File: src/rtl/connector_lane_collector.sv
// Receive-side collector for the three-lane write connector: per-lane FIFOs merged
// into one valid/ready stream by round-robin arbitration, with sticky per-lane overflow.
module connector_lane_collector #(
    parameter int unsigned DATA_W     = 8,
    parameter int unsigned FIFO_DEPTH = 4
) (
    input  logic              clk,
    input  logic              resetn,
    input  logic              wen0,
    input  logic [DATA_W-1:0] data0,
    input  logic              wen1,
    input  logic [DATA_W-1:0] data1,
    input  logic              wen2,
    input  logic [DATA_W-1:0] data2,
    input  logic              freeze,
    input  logic              out_ready,
    output logic              out_valid,
    output logic [DATA_W-1:0] out_data,
    output logic [1:0]        out_lane,
    output logic [2:0]        overflow,
    input  logic              clr_ovf
);
    localparam int unsigned PW = $clog2(FIFO_DEPTH);
    localparam int unsigned CW = $clog2(FIFO_DEPTH + 1);

    logic [2:0]        wen;
    logic [DATA_W-1:0] wdata    [3];
    logic [DATA_W-1:0] mem      [3][FIFO_DEPTH];
    logic [PW-1:0]     wr_ptr_q [3];
    logic [PW-1:0]     rd_ptr_q [3];
    logic [CW-1:0]     count_q  [3];

    logic [2:0]      nonempty, full, push, pop;
    logic [2:0][1:0] order;
    logic [1:0]      rr_q, rr_d, grant;
    logic            grant_valid, reg_free, load;

    logic              out_valid_q;
    logic [DATA_W-1:0] out_data_q;
    logic [1:0]        out_lane_q;
    logic [2:0]        overflow_q, overflow_d;

    assign wen      = {wen2, wen1, wen0};
    assign wdata[0] = data0;
    assign wdata[1] = data1;
    assign wdata[2] = data2;

    // Fullness is judged on pre-edge occupancy, so a same-edge pop never rescues a write.
    always_comb begin
        nonempty = '0;
        full     = '0;
        push     = '0;
        for (int i = 0; i < 3; i++) begin
            nonempty[i] = (count_q[i] != '0);
            full[i]     = (count_q[i] == CW'(FIFO_DEPTH));
            push[i]     = wen[i] & ~full[i];
        end
    end

    // Search order starting at the round-robin pointer; order[0] is checked first.
    always_comb begin
        case (rr_q)
            2'd1:    order = {2'd0, 2'd2, 2'd1};
            2'd2:    order = {2'd1, 2'd0, 2'd2};
            default: order = {2'd2, 2'd1, 2'd0};
        endcase
        grant_valid = 1'b0;
        grant       = 2'd0;
        for (int k = 0; k < 3; k++) begin
            if (!grant_valid && nonempty[order[k]]) begin
                grant_valid = 1'b1;
                grant       = order[k];
            end
        end
    end

    always_comb begin
        reg_free   = ~out_valid_q | out_ready;
        load       = reg_free & ~freeze & grant_valid;
        pop        = load ? (3'b001 << grant) : 3'b000;
        rr_d       = load ? ((grant == 2'd2) ? 2'd0 : grant + 2'd1) : rr_q;
        overflow_d = (overflow_q & ~{3{clr_ovf}}) | (wen & full);
    end

    always_ff @(posedge clk) begin
        for (int i = 0; i < 3; i++) begin
            if (push[i]) begin
                mem[i][wr_ptr_q[i]] <= wdata[i];
            end
        end
    end

    always_ff @(posedge clk or negedge resetn) begin
        if (!resetn) begin
            for (int i = 0; i < 3; i++) begin
                wr_ptr_q[i] <= '0;
                rd_ptr_q[i] <= '0;
                count_q[i]  <= '0;
            end
        end else begin
            for (int i = 0; i < 3; i++) begin
                if (push[i]) begin
                    wr_ptr_q[i] <= wr_ptr_q[i] + PW'(1);
                end
                if (pop[i]) begin
                    rd_ptr_q[i] <= rd_ptr_q[i] + PW'(1);
                end
                case ({push[i], pop[i]})
                    2'b10:   count_q[i] <= count_q[i] + CW'(1);
                    2'b01:   count_q[i] <= count_q[i] - CW'(1);
                    default: count_q[i] <= count_q[i];
                endcase
            end
        end
    end

    always_ff @(posedge clk or negedge resetn) begin
        if (!resetn) begin
            out_valid_q <= 1'b0;
            out_data_q  <= '0;
            out_lane_q  <= 2'd0;
            overflow_q  <= 3'b000;
            rr_q        <= 2'd0;
        end else begin
            if (load) begin
                out_valid_q <= 1'b1;
                out_data_q  <= mem[grant][rd_ptr_q[grant]];
                out_lane_q  <= grant;
            end else if (reg_free) begin
                out_valid_q <= 1'b0;
            end
            overflow_q <= overflow_d;
            rr_q       <= rr_d;
        end
    end

    assign out_valid = out_valid_q;
    assign out_data  = out_data_q;
    assign out_lane  = out_lane_q;
    assign overflow  = overflow_q;

endmodule

File: config.mk
export PLATFORM = asap7
export DESIGN_NAME = connector_lane_collector
export DESIGN_NICKNAME = d
export VERILOG_FILES = /design/src/rtl/connector_lane_collector.sv
export SDC_FILE = /design/constraint.sdc
export NUM_CORES = 1
export LEC_CHECK = 0
export BUFFER_PORTS_ARGS = -buffer_cell BUFx2_ASAP7_75t_R
export CAP_MARGIN = 25
export CELL_PAD_IN_SITES_DETAIL_PLACEMENT = 0
export CELL_PAD_IN_SITES_GLOBAL_PLACEMENT = 1
export CORE_MARGIN = 1
export CORE_UTILIZATION = 49
export CORNER = WC
export DETAILED_ROUTE_END_ITERATION = 12
export HOLD_SLACK_MARGIN = 15.0
export PLACE_DENSITY = 0.86
export SLEW_MARGIN = 20
export SYNTH_ARGS = -nofsm -noshare
export SYNTH_HDL_FRONTEND = slang
export SYNTH_SLANG_ARGS = --single-unit
File: constraint.sdc
# times in ps, capacitances in fF
create_clock -name clk -period 580 [get_ports clk]
set_clock_uncertainty 5 [all_clocks]
set_input_delay 116 -clock clk [delete_from_list [all_inputs] [get_ports clk]]
set_output_delay 116 -clock clk [all_outputs]
set_load 2 [all_outputs]
## Yosys cells after proc, flatten, opt, wreduce, memory -nomap -nowiden

Memory sizes are Yosys's and may differ from the RTL's.
Cells that the tools add are included.

- Register bits: 37
- Memory bits (writable): 96
- Input bits: 32
- Logic and storage cells: 124
- Memories: 1

Memory list:

| memory | words | width | rd ports | clocked after memory_dff | wr ports | RTL line | text |
|---|---|---|---|---|---|---|---|
| mem | 3 | 32 | 1 | 0 | 3 | 28 | `logic [DATA_W-1:0] mem [3][FIFO_DEPTH];` |

- $add $sub $neg: 13
- Order comparisons: 11
- Eq/ne operators: 12
- Shifts and indexed selects: 1
- Muxes and demuxes: 38
- Bitwise logic cells: 20
- Reductions and logical operators: 14

Operators with widths:

| cell | count |
|---|---|
| 2-to-1 mux 32 bit | 3 |
| demux 8 bit (select 2 bit) | 3 |
| 2-to-1 mux 8 bit | 5 |
| case mux 3 bit (2 select lines) | 3 |
| binary-select mux 8 bit (select 2 bit) | 1 |
| >= comparator 3 bit, second input constant | 5 |
| inverter 2 -> 3 bit | 5 |
| adder 2 x 1 -> 2 bit, second input constant | 7 |
| 2-to-1 mux 2 bit | 6 |
| case mux 6 bit (2 select lines) | 1 |
| 2-to-1 mux 1 bit | 11 |
| equality test 2 bit, second input constant | 5 |
| adder 3 x 1 -> 3 bit, second input constant | 3 |
| equality test 3 bit, second input constant | 3 |
| < comparator 2 x 3 -> 1 bit, second input constant | 3 |
| < comparator 3 x 1 -> 1 bit, second input constant | 3 |
| nonzero test 3 bit | 3 |
| subtractor 3 x 1 -> 3 bit, second input constant | 3 |
| equality test 2 x 1 -> 1 bit, second input constant | 4 |
| nonzero test 2 bit | 4 |
| AND 3 bit | 2 |
| binary-select mux 1 bit (select 2 bit) | 3 |
| AND 1 bit | 5 |
| logical AND 1 bit | 5 |
| 8 further kinds | 13 |

## Depth between registers and ports, before layout

Gate-level depths: netlist of run 1.

- Depth in word-level cells: 19
- Mapped depth: 10
- Depth with buffers taken out: 7

## Worst setup path after synthesis of run 1

OpenSTA, ideal clock, no wires.

- Path type: reg-to-reg
- From: reg count_q[6] (netlist bit)
- To: reg out_data_q[0] (netlist: out_data[0])
- Setup time: 35.4 ps
- Data arrival time: 468.9 ps
- Required time: 539.6 ps
- Path slack: 70.7 ps
- Stages on the path, launching flop included: 9
- Buffers on the path: 1
- Period minus slack after synthesis: 509.3 ps
- Cell sequence: DFFASRHQNx1 -> AND3x2 -> OA211x2 -> AO32x1 -> OA22x2 -> BUFx6f -> OA211x2 -> AOI21x1 -> AO221x2

- Longest elaborated chain between the ends: 18
- Elaborated cells between the ends (all ways): 27
- Classes of those cells: 18 x mux; 3 x bitwise; 5 x reduce/logical; 1 x memory

Ends and longest elaborated chain:

| item | RTL line | text |
|---|---|---|
| start: declaration | 31 | `logic [CW-1:0] count_q [3];` |
| start signal: indexed assignment | 109 | `2'b10: count_q[i] <= count_q[i] + CW'(1);` |
| start signal: indexed assignment | 110 | `2'b01: count_q[i] <= count_q[i] - CW'(1);` |
| start signal: indexed assignment | 111 | `default: count_q[i] <= count_q[i];` |
| nonzero test 3 bit (*) | 54 | `nonempty[i] = (count_q[i] != '0);` |
| binary-select mux 1 bit (select 2 bit) | 70 | `if (!grant_valid && nonempty[order[k]]) begin` |
| 2-to-1 mux 1 bit (implied by the code) | 70 |  |
| 2-to-1 mux 1 bit | 70 |  |
| logical NOT 1 bit | 70 |  |
| logical AND 1 bit | 70 |  |
| 2-to-1 mux 1 bit | 70 |  |
| logical NOT 1 bit | 70 |  |
| logical AND 1 bit | 70 |  |
| 2-to-1 mux 2 bit | 70 |  |
| inverter 2 -> 3 bit (implied by the code) | 127 | `out_data_q <= mem[grant][rd_ptr_q[grant]];` |
| binary-select mux 2 bit (select 2 bit) | 127 |  |
| 2-to-1 mux 2 bit (implied by the code) (2 in series) | 127 |  |
| inverter 2 -> 3 bit (implied by the code) | 127 |  |
| binary-select mux 8 bit (select 2 bit) | 127 |  |
| 2-to-1 mux 8 bit (implied by the code) (2 in series) | 127 |  |
| end signal: assignment | 127 |  |
| end: declaration | 39 | `logic [DATA_W-1:0] out_data_q;` |

Mark *: on every way between the ends. The rest lies on a longest branch, timed or not. The select of a mux whose other input is x is not followed.
A chain may end at the register's enable or synchronous reset.

## Worst setup path in the final report of run 1

- From: reg count_q[7] (netlist bit)
- To: reg out_data_q[7] (netlist: out_data[7])

The elaborated chain is that of the path after synthesis.

==> impl_metrics.json, run 1 <==
{
  "status": "finished, final reports clean",
  "drc_errors": 0,
  "rsz0062_at_grt": "no",
  "slew_headroom": 0.327,
  "antenna_cells": 0,
  "synth_ff_type": "DFFHQNx1",
  "tightest_slew_ps": 215,
  "grt_pass1_vias": 5539,
  "hold_class": "input pin to asynchronous set/reset pin",
  "drt-m2-wl_um": 718,
  "dpl_cell_area_um2": 97.2,
  "preCtsSetupSlack_ps": 55.3,
  "clk_latency_ps": 124,
  "r2r_cells": 8,
  "initial_utilization": 0.499,
  "cts_buffers": 17,
  "end_kind": "register",
  "max_freq_mhz": 1860,
  "tns_ps": 0,
  "placed_cells": 802,
  "yosysUniqueCellTypes": 38,
  "netlist_instances": 651,
  "p_leak_nw": 1030,
  "ant_nets": 0,
  "die_area_um2": 246,
  "grt_overflow_total": 0,
  "setup_ws_ps": 43.2,
  "crit_type": "register to register",
  "syn_to_final_growth_pct": 11.4,
  "postCtsHoldBufs": 3,
  "viasPerCell": 7.13,
  "h-tree-depth": 4,
  "syn_area_um2": 91.7,
  "routed-wl-m3_um": 951,
  "drive_gt1_frac": 0.299,
  "io_buffer_count": 45,
  "grt_util_m4": 0.0253,
  "max-cap-violations": 0,
  "fin_cells": 837,
  "m4_wirelength_um": 143,
  "gp_congestion": 0.593,
  "cts_tree": "done",
  "dr.first_iter.drc_count": 198,
  "grt_max_degree": 33,
  "final_hold_viol_count": 0,
  "required_ps": 665,
  "crit_path_start_kind": "register",
  "grt-busiest-layer": "M2",
  "async_reset_ff_frac": 0.273,
  "setup-violations-final": 0,
  "dp_hpwl_mm": 1.37,
  "placementRows": 50,
  "io_pins": 46,
  "cp_max_fo": 22,
  "power_density_mw_per_mm2": 13600,
  "grt_util_m2": 0.215,
  "finalCritPeriodShare": 0.925,
  "drt_first_pass_iters": 4,
  "ys_warn_count": 2,
  "cts.repair.resized": 0,
  "die_w_um": 15.7,
  "wl_per_cell_um": 2.22,
  "ys_ff_latch": 132,
  "clkTransAtPathRegs_ps": 22,
  "ir_drop_mv": 3.71,
  "timing.final.crit_period_ps": 537,
  "critPathArrivalTime_ps": 622,
  "routed-via-count": 5964,
  "design.core.area_um2": 184,
  "track_usage": 0.0947,
  "die_y_um": 15.7,
  "grt_pass1_wl_mm": 2.88,
  "final_area_um2": 102,
  "root_buffer": "BUFx4",
  "clk_path_buf_depth": 2,
  "nNetsFinal": 756,
  "use_m3": 0.193,
  "cts_sinks": 132,
  "post-cts-setup-buffers": 0,
  "slew_violations": 0,
  "syn_area_per_cell_um2": 0.141,
  "synth_seq_area_share": 0.454,
  "wirelength_mm": 1.86
}
[worst paths after layout]
check / to / start / slack, ps
worst max-delay path: out_data[7]$_DFFE_PN0P_ / count_q[7]$_DFFE_PN0P_ / 43
worst min-delay path: overflow[1]$_DFF_PN0_ / resetn / 21
worst max register to register: out_data[7]$_DFFE_PN0P_ / count_q[7]$_DFFE_PN0P_ / 43
worst min register to register: overflow[0]$_DFF_PN0_ / overflow[0]$_DFF_PN0_ / 79
max in group asynchronous: out_data[5]$_DFFE_PN0P_ / resetn / 408
min in group clk: overflow[0]$_DFF_PN0_ / clr_ovf / 24
[routing by layer]
layer  share of wire  vias up
M5             0.025        0
M6                 0        0
M1                 -     2307
M2              0.39     3333
M7                 0        -
M4             0.077       40
M3              0.51      284
[Yosys cell counts, drive strengths merged (2+ instances only)]
| master | number | area (µm²) |
|---|---|---|
| AO21 | 128 | 11.2 |
| NOR2 | 101 | 8.89 |
| DFFHQN | 96 | 28.0 |
| BUF | 50 | 4.10 |
| INV | 39 | 1.72 |
| DFFASRHQN | 36 | 13.6 |
| AND2 | 27 | 2.36 |
| XNOR2 | 20 | 3.21 |
| AND3 | 19 | 1.68 |
| OA21 | 18 | 1.84 |
| AO221 | 15 | 2.30 |
| NAND2 | 15 | 1.43 |
| OR2 | 13 | 1.14 |
| OA211 | 11 | 1.28 |
| AOI21 | 10 | 1.17 |
| OA22 | 9 | 1.31 |
| OAI22 | 9 | 1.31 |
| AOI211 | 8 | 1.40 |
| OR3 | 6 | 0.525 |
| XOR2 | 5 | 0.816 |
| OAI21 | 4 | 0.467 |
| AND4 | 2 | 0.204 |
| AO32 | 2 | 0.233 |
| NAND3 | 2 | 0.321 |
[state kept, by name, indices dropped and copies added, names as in the netlist]
signal	count
rd_ptr_q	6
count_q	9
overflow	3
out_valid	1
rr_q	1
mem	96
out_lane	2
wr_ptr_q	6
out_data	8
[through the flow]
step           hold WS (ps)  power (W)   util
6_report               21.3    0.00139  0.556
5_1_grt                17.5    0.00144  0.556
4_1_cts                21.0    0.00139  0.556
3_5_place_dp           80.1    0.00119  0.529
3_3_place_gp           77.7    0.00118  0.529
2_1_floorplan          74.5    0.00112      -
[area by class of cell]
class	count	area (µm²)
tap	100	2.92
clock buffer	27	4.36
inverter	39	1.72
tie	36	1.57
multi-input combinational	429	44.2
timing repair buffer	69	5.37
sequential	132	41.6
fill	923	81.5
clock inverter	5	0.365
[worst max-delay path, stage by stage, from the launching register on]
cell,delay (ps)
DFFASRHQNx1,108
AND3x2,67
OAI21x1,42
OR2x2,72
BUFx6f,50
AND2x2,40
OA211x2,48
AOI211x1,22
AO221x2,38
[logic make-up after synthesis]
kind of cell | after synthesis | synth area share
compound gates | 216 | 0.250
simple gates | 188 | 0.188
flops | 132 | 0.454
buf+inv | 89 | 0.0634
xor+xnor | 25 | 0.0439
other cells | 1 | 0.000477
[layout by cell type (no fill, tap or decap), drive strengths merged]
cell	instances
AO21	128
NOR2	101
DFFHQN	96
BUF	96
INV	44
DFFASRHQN	36
TIEHI	36
AND2	27
XNOR2	20
AND3	19
OA21	18
NAND2	15
AO221	15
OR2	13
OA211	11
AOI21	10
OAI22	9
OA22	9
AOI211	8
OR3	6
XOR2	5
OAI21	4
AND4	2
AO32	2
NAND3	2
AND5	1
AO31	1
NOR3	1
AO211	1
OR4	1
[power by group]
part | switching [W] | internal, W
combinational | 0.000316 | 0.000376
clock | 0.0000802 | 0.000118
sequential | 0.0000930 | 0.000408
total | 0.000489 | 0.000902
(Power assumes the default switching activity.)
==> run 2: changes to the inputs <==
--- a/config.mk
+++ b/config.mk
@@ -15,7 +15,7 @@
 export DETAILED_ROUTE_END_ITERATION = 12
 export HOLD_SLACK_MARGIN = 15.0
 export PLACE_DENSITY = 0.86
-export SLEW_MARGIN = 20
+export REMOVE_ABC_BUFFERS = 1
 export SYNTH_ARGS = -nofsm -noshare
 export SYNTH_HDL_FRONTEND = slang
 export SYNTH_SLANG_ARGS = --single-unit
==> run 2 against run 1 <==
  * Sequential cell count unchanged
  * Sequential power down 2%
  * Die area did not move
  * Register-to-register slack lost 5 ps
  * Sequential share of layout area fell by 0.20 points
  * Final area increased by 0.48%
  * Combinational power is essentially flat
  * First-iteration DRC count fell by 23%
  * Global-route usage shrank 0.59 points
  * Critical path type unchanged
  * Critical endpoint is now out_data[1]$_DFFE_PN0P_
  * Highest routed layer unchanged
==> impl_metrics.json, run 2 (synthesized netlist as in run 1, its figures left out) <==
{
  "slew_headroom": 0.210,
  "dr.first_iter.drc_count": 153,
  "syn_to_final_growth_pct": 11.9,
  "io_pins": 46,
  "cp_max_fo": 28,
  "power_density_mw_per_mm2": 13500,
  "crit_path_max_incr_delay_ps": 126,
  "wl_per_cell_um": 2.08,
  "gp_congestion": 0.548,
  "max-cap-violations": 0,
  "design.core.area_um2": 184,
  "drc_errors": 0,
  "cts_tree": "done",
  "end_kind": "register",
  "placed_cells": 802,
  "p_leak_nw": 1040,
  "postCtsHoldBufs": 3,
  "root_buffer": "BUFx4",
  "final_cell_mix": "AO21x1 (128), NOR2x1 (100), DFFHQNx1 (96)",
  "clk_latency_ps": 124,
  "critPathTopFamily": "compound AO/OA/AOI/OAI gates",
  "critPathArrivalTime_ps": 626,
  "grt_pass1_vias": 5662,
  "cp_cell_sequence": "AND3x1 > AO21x1 > NAND3x1 > BUFx6f > NOR2x1 > AO211x2 > AOI211x1 > AO221x2",
  "max_freq_mhz": 1850,
  "post-cts-setup-buffers": 0,
  "h-tree-depth": 4,
  "largest_reg_flops": 96,
  "cts.repair.resized": 0,
  "die_w_um": 15.7,
  "grt_pass1_wl_mm": 2.77,
  "post-route-util": 0.559,
  "io_buffer_count": 45,
  "total_power_w": 0.00139,
  "timing.final.crit_period_ps": 541,
  "drt_first_pass_iters": 4,
  "initial_utilization": 0.499,
  "nNetsFinal": 756,
  "required_ps": 665,
  "die_y_um": 15.7,
  "cts_sinks": 132,
  "hold_class": "input pin to register",
  "clkTransAtPathRegs_ps": 23,
  "cts_buffers": 17,
  "path_buf_inv": 1,
  "ant_nets": 0,
  "hold_slack_ps": 22.6,
  "crit_type": "register to register",
  "drive_gt1_frac": 0.299,
  "placementRows": 50,
  "rsz0062_at_grt": "no",
  "critPathSlowestCell": "DFFASRHQNx1",
  "viasPerCell": 7.06,
  "final_hold_viol_count": 0,
  "status": "finished, final reports clean",
  "crit_path_start_kind": "register",
  "setup-violations-final": 0,
  "grt_overflow_total": 0,
  "die_area_um2": 246,
  "tightest_slew_ps": 253,
  "wirelength_mm": 1.75,
  "finalCritPeriodShare": 0.933,
  "track_usage": 0.0889,
  "ir_drop_mv": 4.53,
  "antenna_cells": 0,
  "layout_commonest_cell": "AO21x1",
  "slew_violations": 0,
  "grt_max_degree": 44,
  "fin_cells": 837,
  "clk_path_buf_depth": 2,
  "routed-via-count": 5908,
  "dp_hpwl_mm": 1.17
}
==> run 2: cell count changes in the layout (fill, tap and decap cells not counted) <==
| cell | delta |
|---|---|
| INVx6 | +2 |
| BUFx4f | -1 |
| BUFx3 | -2 |
| BUFx2 | -4 |
| INVx5 | +4 |
| CKINVDCx5p33 | +2 |
| BUFx10 | -1 |
==> run 2: per-layer routing <==
metal	up-vias	track usage	wire length, µm
M1	2307	-	-
M3	249	0.182	876
M5	0	0.0242	44
M7	-	0	0
M6	0	0	0
M4	43	0.0269	130
M2	3309	0.200	693
==> run 2: report_power, final <==
| group | internal [W] | switching, W |
|---|---|---|
| logic | 0.000375 | 0.000316 |
| clock network | 0.000110 | 0.0000932 |
| registers | 0.000408 | 0.0000834 |
| total | 0.000893 | 0.000492 |
==> run 2: path summary, 6_finish.rpt <==
| kind | from | endpoint | slack [ps] | cells past startpoint |
|---|---|---|---|---|
| worst max-delay path | count_q[4]$_DFFE_PN0P_ | out_data[1]$_DFFE_PN0P_ | 39 | 8 |
| worst min-delay path | clr_ovf | overflow[0]$_DFF_PN0_ | 23 | 3 |
| worst max register to register | count_q[4]$_DFFE_PN0P_ | out_data[1]$_DFFE_PN0P_ | 39 | 8 |
| worst min register to register | out_lane[1]$_DFFE_PN0P_ | out_lane[1]$_DFFE_PN0P_ | 78 | 1 |
| max in group asynchronous | resetn | out_data[2]$_DFFE_PN0P_ | 468 | 1 |
| min in group asynchronous | resetn | overflow[1]$_DFF_PN0_ | 41 | 1 |
==> run 2: through the flow <==
stage / instance area (µm²) / worst slack, ps / setup TNS [ps]
2_1_floorplan: 89.2 / -82.1 / -962
3_3_place_gp: 97.2 / 60.2 / 0
3_5_place_dp: 97.2 / 49.5 / 0
4_1_cts: 103 / 43.5 / 0
5_1_grt: 103 / 25.3 / 0
6_report: 103 / 38.6 / 0
==> run 2: area by class of cell <==
| type | count | area (µm²) |
|---|---|---|
| inverter | 39 | 1.72 |
| sequential | 132 | 41.6 |
| fill | 930 | 81.0 |
| clock inverter | 13 | 1.65 |
| timing repair buffer | 69 | 5.34 |
| clock buffer | 19 | 3.60 |
| tie | 36 | 1.57 |
| multi-input combinational | 429 | 44.2 |
| tap | 100 | 2.92 |
==> run 2: worst register-to-register path: stages, from the launching register on <==
cell and delay [ps]:
DFFASRHQNx1 126, AND3x1 49, AO21x1 46, NAND3x1 48, BUFx6f 59, NOR2x1 36, AO211x2 68, AOI211x1 33
AO221x2 39
==> run 3: changes to the inputs <==
--- a/config.mk
+++ b/config.mk
@@ -9,12 +9,13 @@
 export CAP_MARGIN = 25
 export CELL_PAD_IN_SITES_DETAIL_PLACEMENT = 0
 export CELL_PAD_IN_SITES_GLOBAL_PLACEMENT = 1
-export CORE_MARGIN = 1
+export CORE_MARGIN = 3
 export CORE_UTILIZATION = 49
 export CORNER = WC
 export DETAILED_ROUTE_END_ITERATION = 12
 export HOLD_SLACK_MARGIN = 15.0
 export PLACE_DENSITY = 0.86
+export RECOVER_POWER = 100
 export REMOVE_ABC_BUFFERS = 1
 export SYNTH_ARGS = -nofsm -noshare
 export SYNTH_HDL_FRONTEND = slang
==> run 3 against run 2 <==
  * Sequential power about the same
  * Core utilization rose by 1.1 points
  * Critical path type unchanged
  * Die area rose by 58%
  * Clock power grew 9%
  * Routed wire length increased by 5.3%
  * Critical endpoint is now out_data[5]$_DFFE_PN0P_
  * Critical path depth decreased by 1
  * Combinational power hardly changed
  * Largest cell class unchanged
  * Non-clock buffer count is 1 higher
  * Final area hardly changed
  * Total power rose by 1.4%
==> impl_metrics.json, run 3 (synthesized netlist as in run 1, its figures left out) <==
{
  "status": "finished, final reports clean",
  "post-route-util": 0.570,
  "cts_tree": "done",
  "grt_max_degree": 37,
  "crit_path_start_kind": "register",
  "drc_errors": 0,
  "required_ps": 663,
  "cts_buffers": 17,
  "wl_per_cell_um": 2.20,
  "slew_violations": 0,
  "gp_congestion": 0.526,
  "syn_to_final_growth_pct": 11.8,
  "tightest_slew_ps": 250,
  "clk_path_buf_depth": 2,
  "p_leak_nw": 1050,
  "hold_slack_ps": 23.2,
  "max-cap-violations": 0,
  "ir_drop_mv": 4.30,
  "routed-via-count": 5959,
  "power_density_mw_per_mm2": 13700,
  "cp_cell_sequence": "XOR2x1 > OR2x2 > AO32x1 > OA22x2 > OA211x2 > AOI211x1 > AO221x2",
  "viasPerCell": 7.13,
  "grt_pass1_wl_mm": 2.85,
  "rsz0062_at_grt": "no",
  "grt_overflow_total": 0,
  "setup-violations-final": 0,
  "track_usage": 0.0577,
  "drt_first_pass_iters": 4,
  "io_pins": 46,
  "drt-m2-wl_um": 706,
  "wirelength_mm": 1.84,
  "m4_wirelength_um": 203,
  "critPathArrivalTime_ps": 632,
  "slew_headroom": 0.218,
  "cts_sinks": 132,
  "die_area_um2": 387,
  "antenna_cells": 0,
  "critPathSlowestCell": "DFFASRHQNx1",
  "nNetsFinal": 757,
  "dr.first_iter.drc_count": 184,
  "timing.final.crit_period_ps": 549,
  "final_hold_viol_count": 0,
  "routed-wl-m3_um": 857,
  "design.core.area_um2": 180,
  "hold_class": "input pin to register",
  "placementRows": 49,
  "dp_hpwl_mm": 1.27,
  "final_area_um2": 103,
  "crit_path_max_incr_delay_ps": 135,
  "root_buffer": "BUFx4",
  "finalCritPeriodShare": 0.947,
  "cp_max_fo": 16,
  "end_kind": "register",
  "die_w_um": 19.7,
  "io_buffer_count": 45,
  "clkTransAtPathRegs_ps": 22,
  "clk_latency_ps": 123,
  "grt_pass1_vias": 5575,
  "tns_ps": 0,
  "crit_type": "register to register",
  "largest_reg_flops": 96,
  "drive_gt1_frac": 0.295,
  "layout_commonest_cell": "AO21x1",
  "h-tree-depth": 4,
  "max_freq_mhz": 1820,
  "initial_utilization": 0.510,
  "ant_nets": 0,
  "die_y_um": 19.7,
  "dpl_cell_area_um2": 97.2,
  "final_cell_mix": "AO21x1 (128), NOR2x1 (100), DFFHQNx1 (96)"
}
run 3: cell type report:
| cell class | count | area, µm² |
|---|---|---|
| Fill cell | 899 | 77.4 |
| Multi-Input combinational cell | 429 | 44.0 |
| Sequential cell | 132 | 41.6 |
| Timing Repair Buffer | 70 | 5.42 |
| Clock buffer | 27 | 4.99 |
| Tap cell | 98 | 2.86 |
| Inverter | 39 | 1.72 |
| Tie cell | 36 | 1.57 |
| Clock inverter | 5 | 0.394 |
run 3: per-layer routing:
metal / track usage / vias to the layer above / share of wire
M1: - / 2310 / -
M2: 0.129 / 3252 / 0.38
M3: 0.112 / 347 / 0.47
M4: 0.0223 / 50 / 0.11
M5: 0.0182 / 0 / 0.039
M6: 0 / 0 / 0
M7: 0 / - / 0
run 3: critical path, delay by kind of cell, from the launching register on:
kind	cells	cell delay, ps
AOI/OAI and AO/OA	5	269
DFF	1	135
xor gates and xnor gates	1	56
and+or+nand+nor	1	46
run 3: final timing paths:
| path | start | end | slack [ps] | cells past startpoint |
|---|---|---|---|---|
| max | out_lane[0]$_DFFE_PN0P_ | out_data[5]$_DFFE_PN0P_ | 31 | 7 |
| min in group asynchronous | resetn | overflow[0]$_DFF_PN0_ | 40 | 1 |
| max reg2reg | out_lane[0]$_DFFE_PN0P_ | out_data[5]$_DFFE_PN0P_ | 31 | 7 |
| min reg2reg | overflow[0]$_DFF_PN0_ | overflow[0]$_DFF_PN0_ | 78 | 1 |
| min | clr_ovf | overflow[0]$_DFF_PN0_ | 23 | 3 |
| max in group asynchronous | resetn | out_data[3]$_DFFE_PN0P_ | 469 | 1 |
run 3: metrics by stage:
stage               instances  setup slack (ps)  power [W]
floorplan                 636             -82.1    0.00108
global placement          801              44.8    0.00118
detailed placement        801              37.5    0.00119
CTS                       836              30.6    0.00141
global route              836              20.1    0.00146
finish                    836              30.9    0.00141
run 3: where the power goes:
group          total, W  internal, W  switching (W)
Clock          0.000222     0.000139      0.0000821
Combinational  0.000692     0.000376       0.000315
Sequential     0.000492     0.000408      0.0000837
Total           0.00141     0.000923       0.000481
run 3: what timing repair did:
| item | in CTS | in global routing |
|---|---|---|
| resized for setup | 0 | 0 |
| hold buffers | 3 | 0 |
| setup buffers | 0 | 0 |
| setup endpoints to repair | 0 | 0 |
| endpoints found under the hold margin | 2 | 0 |
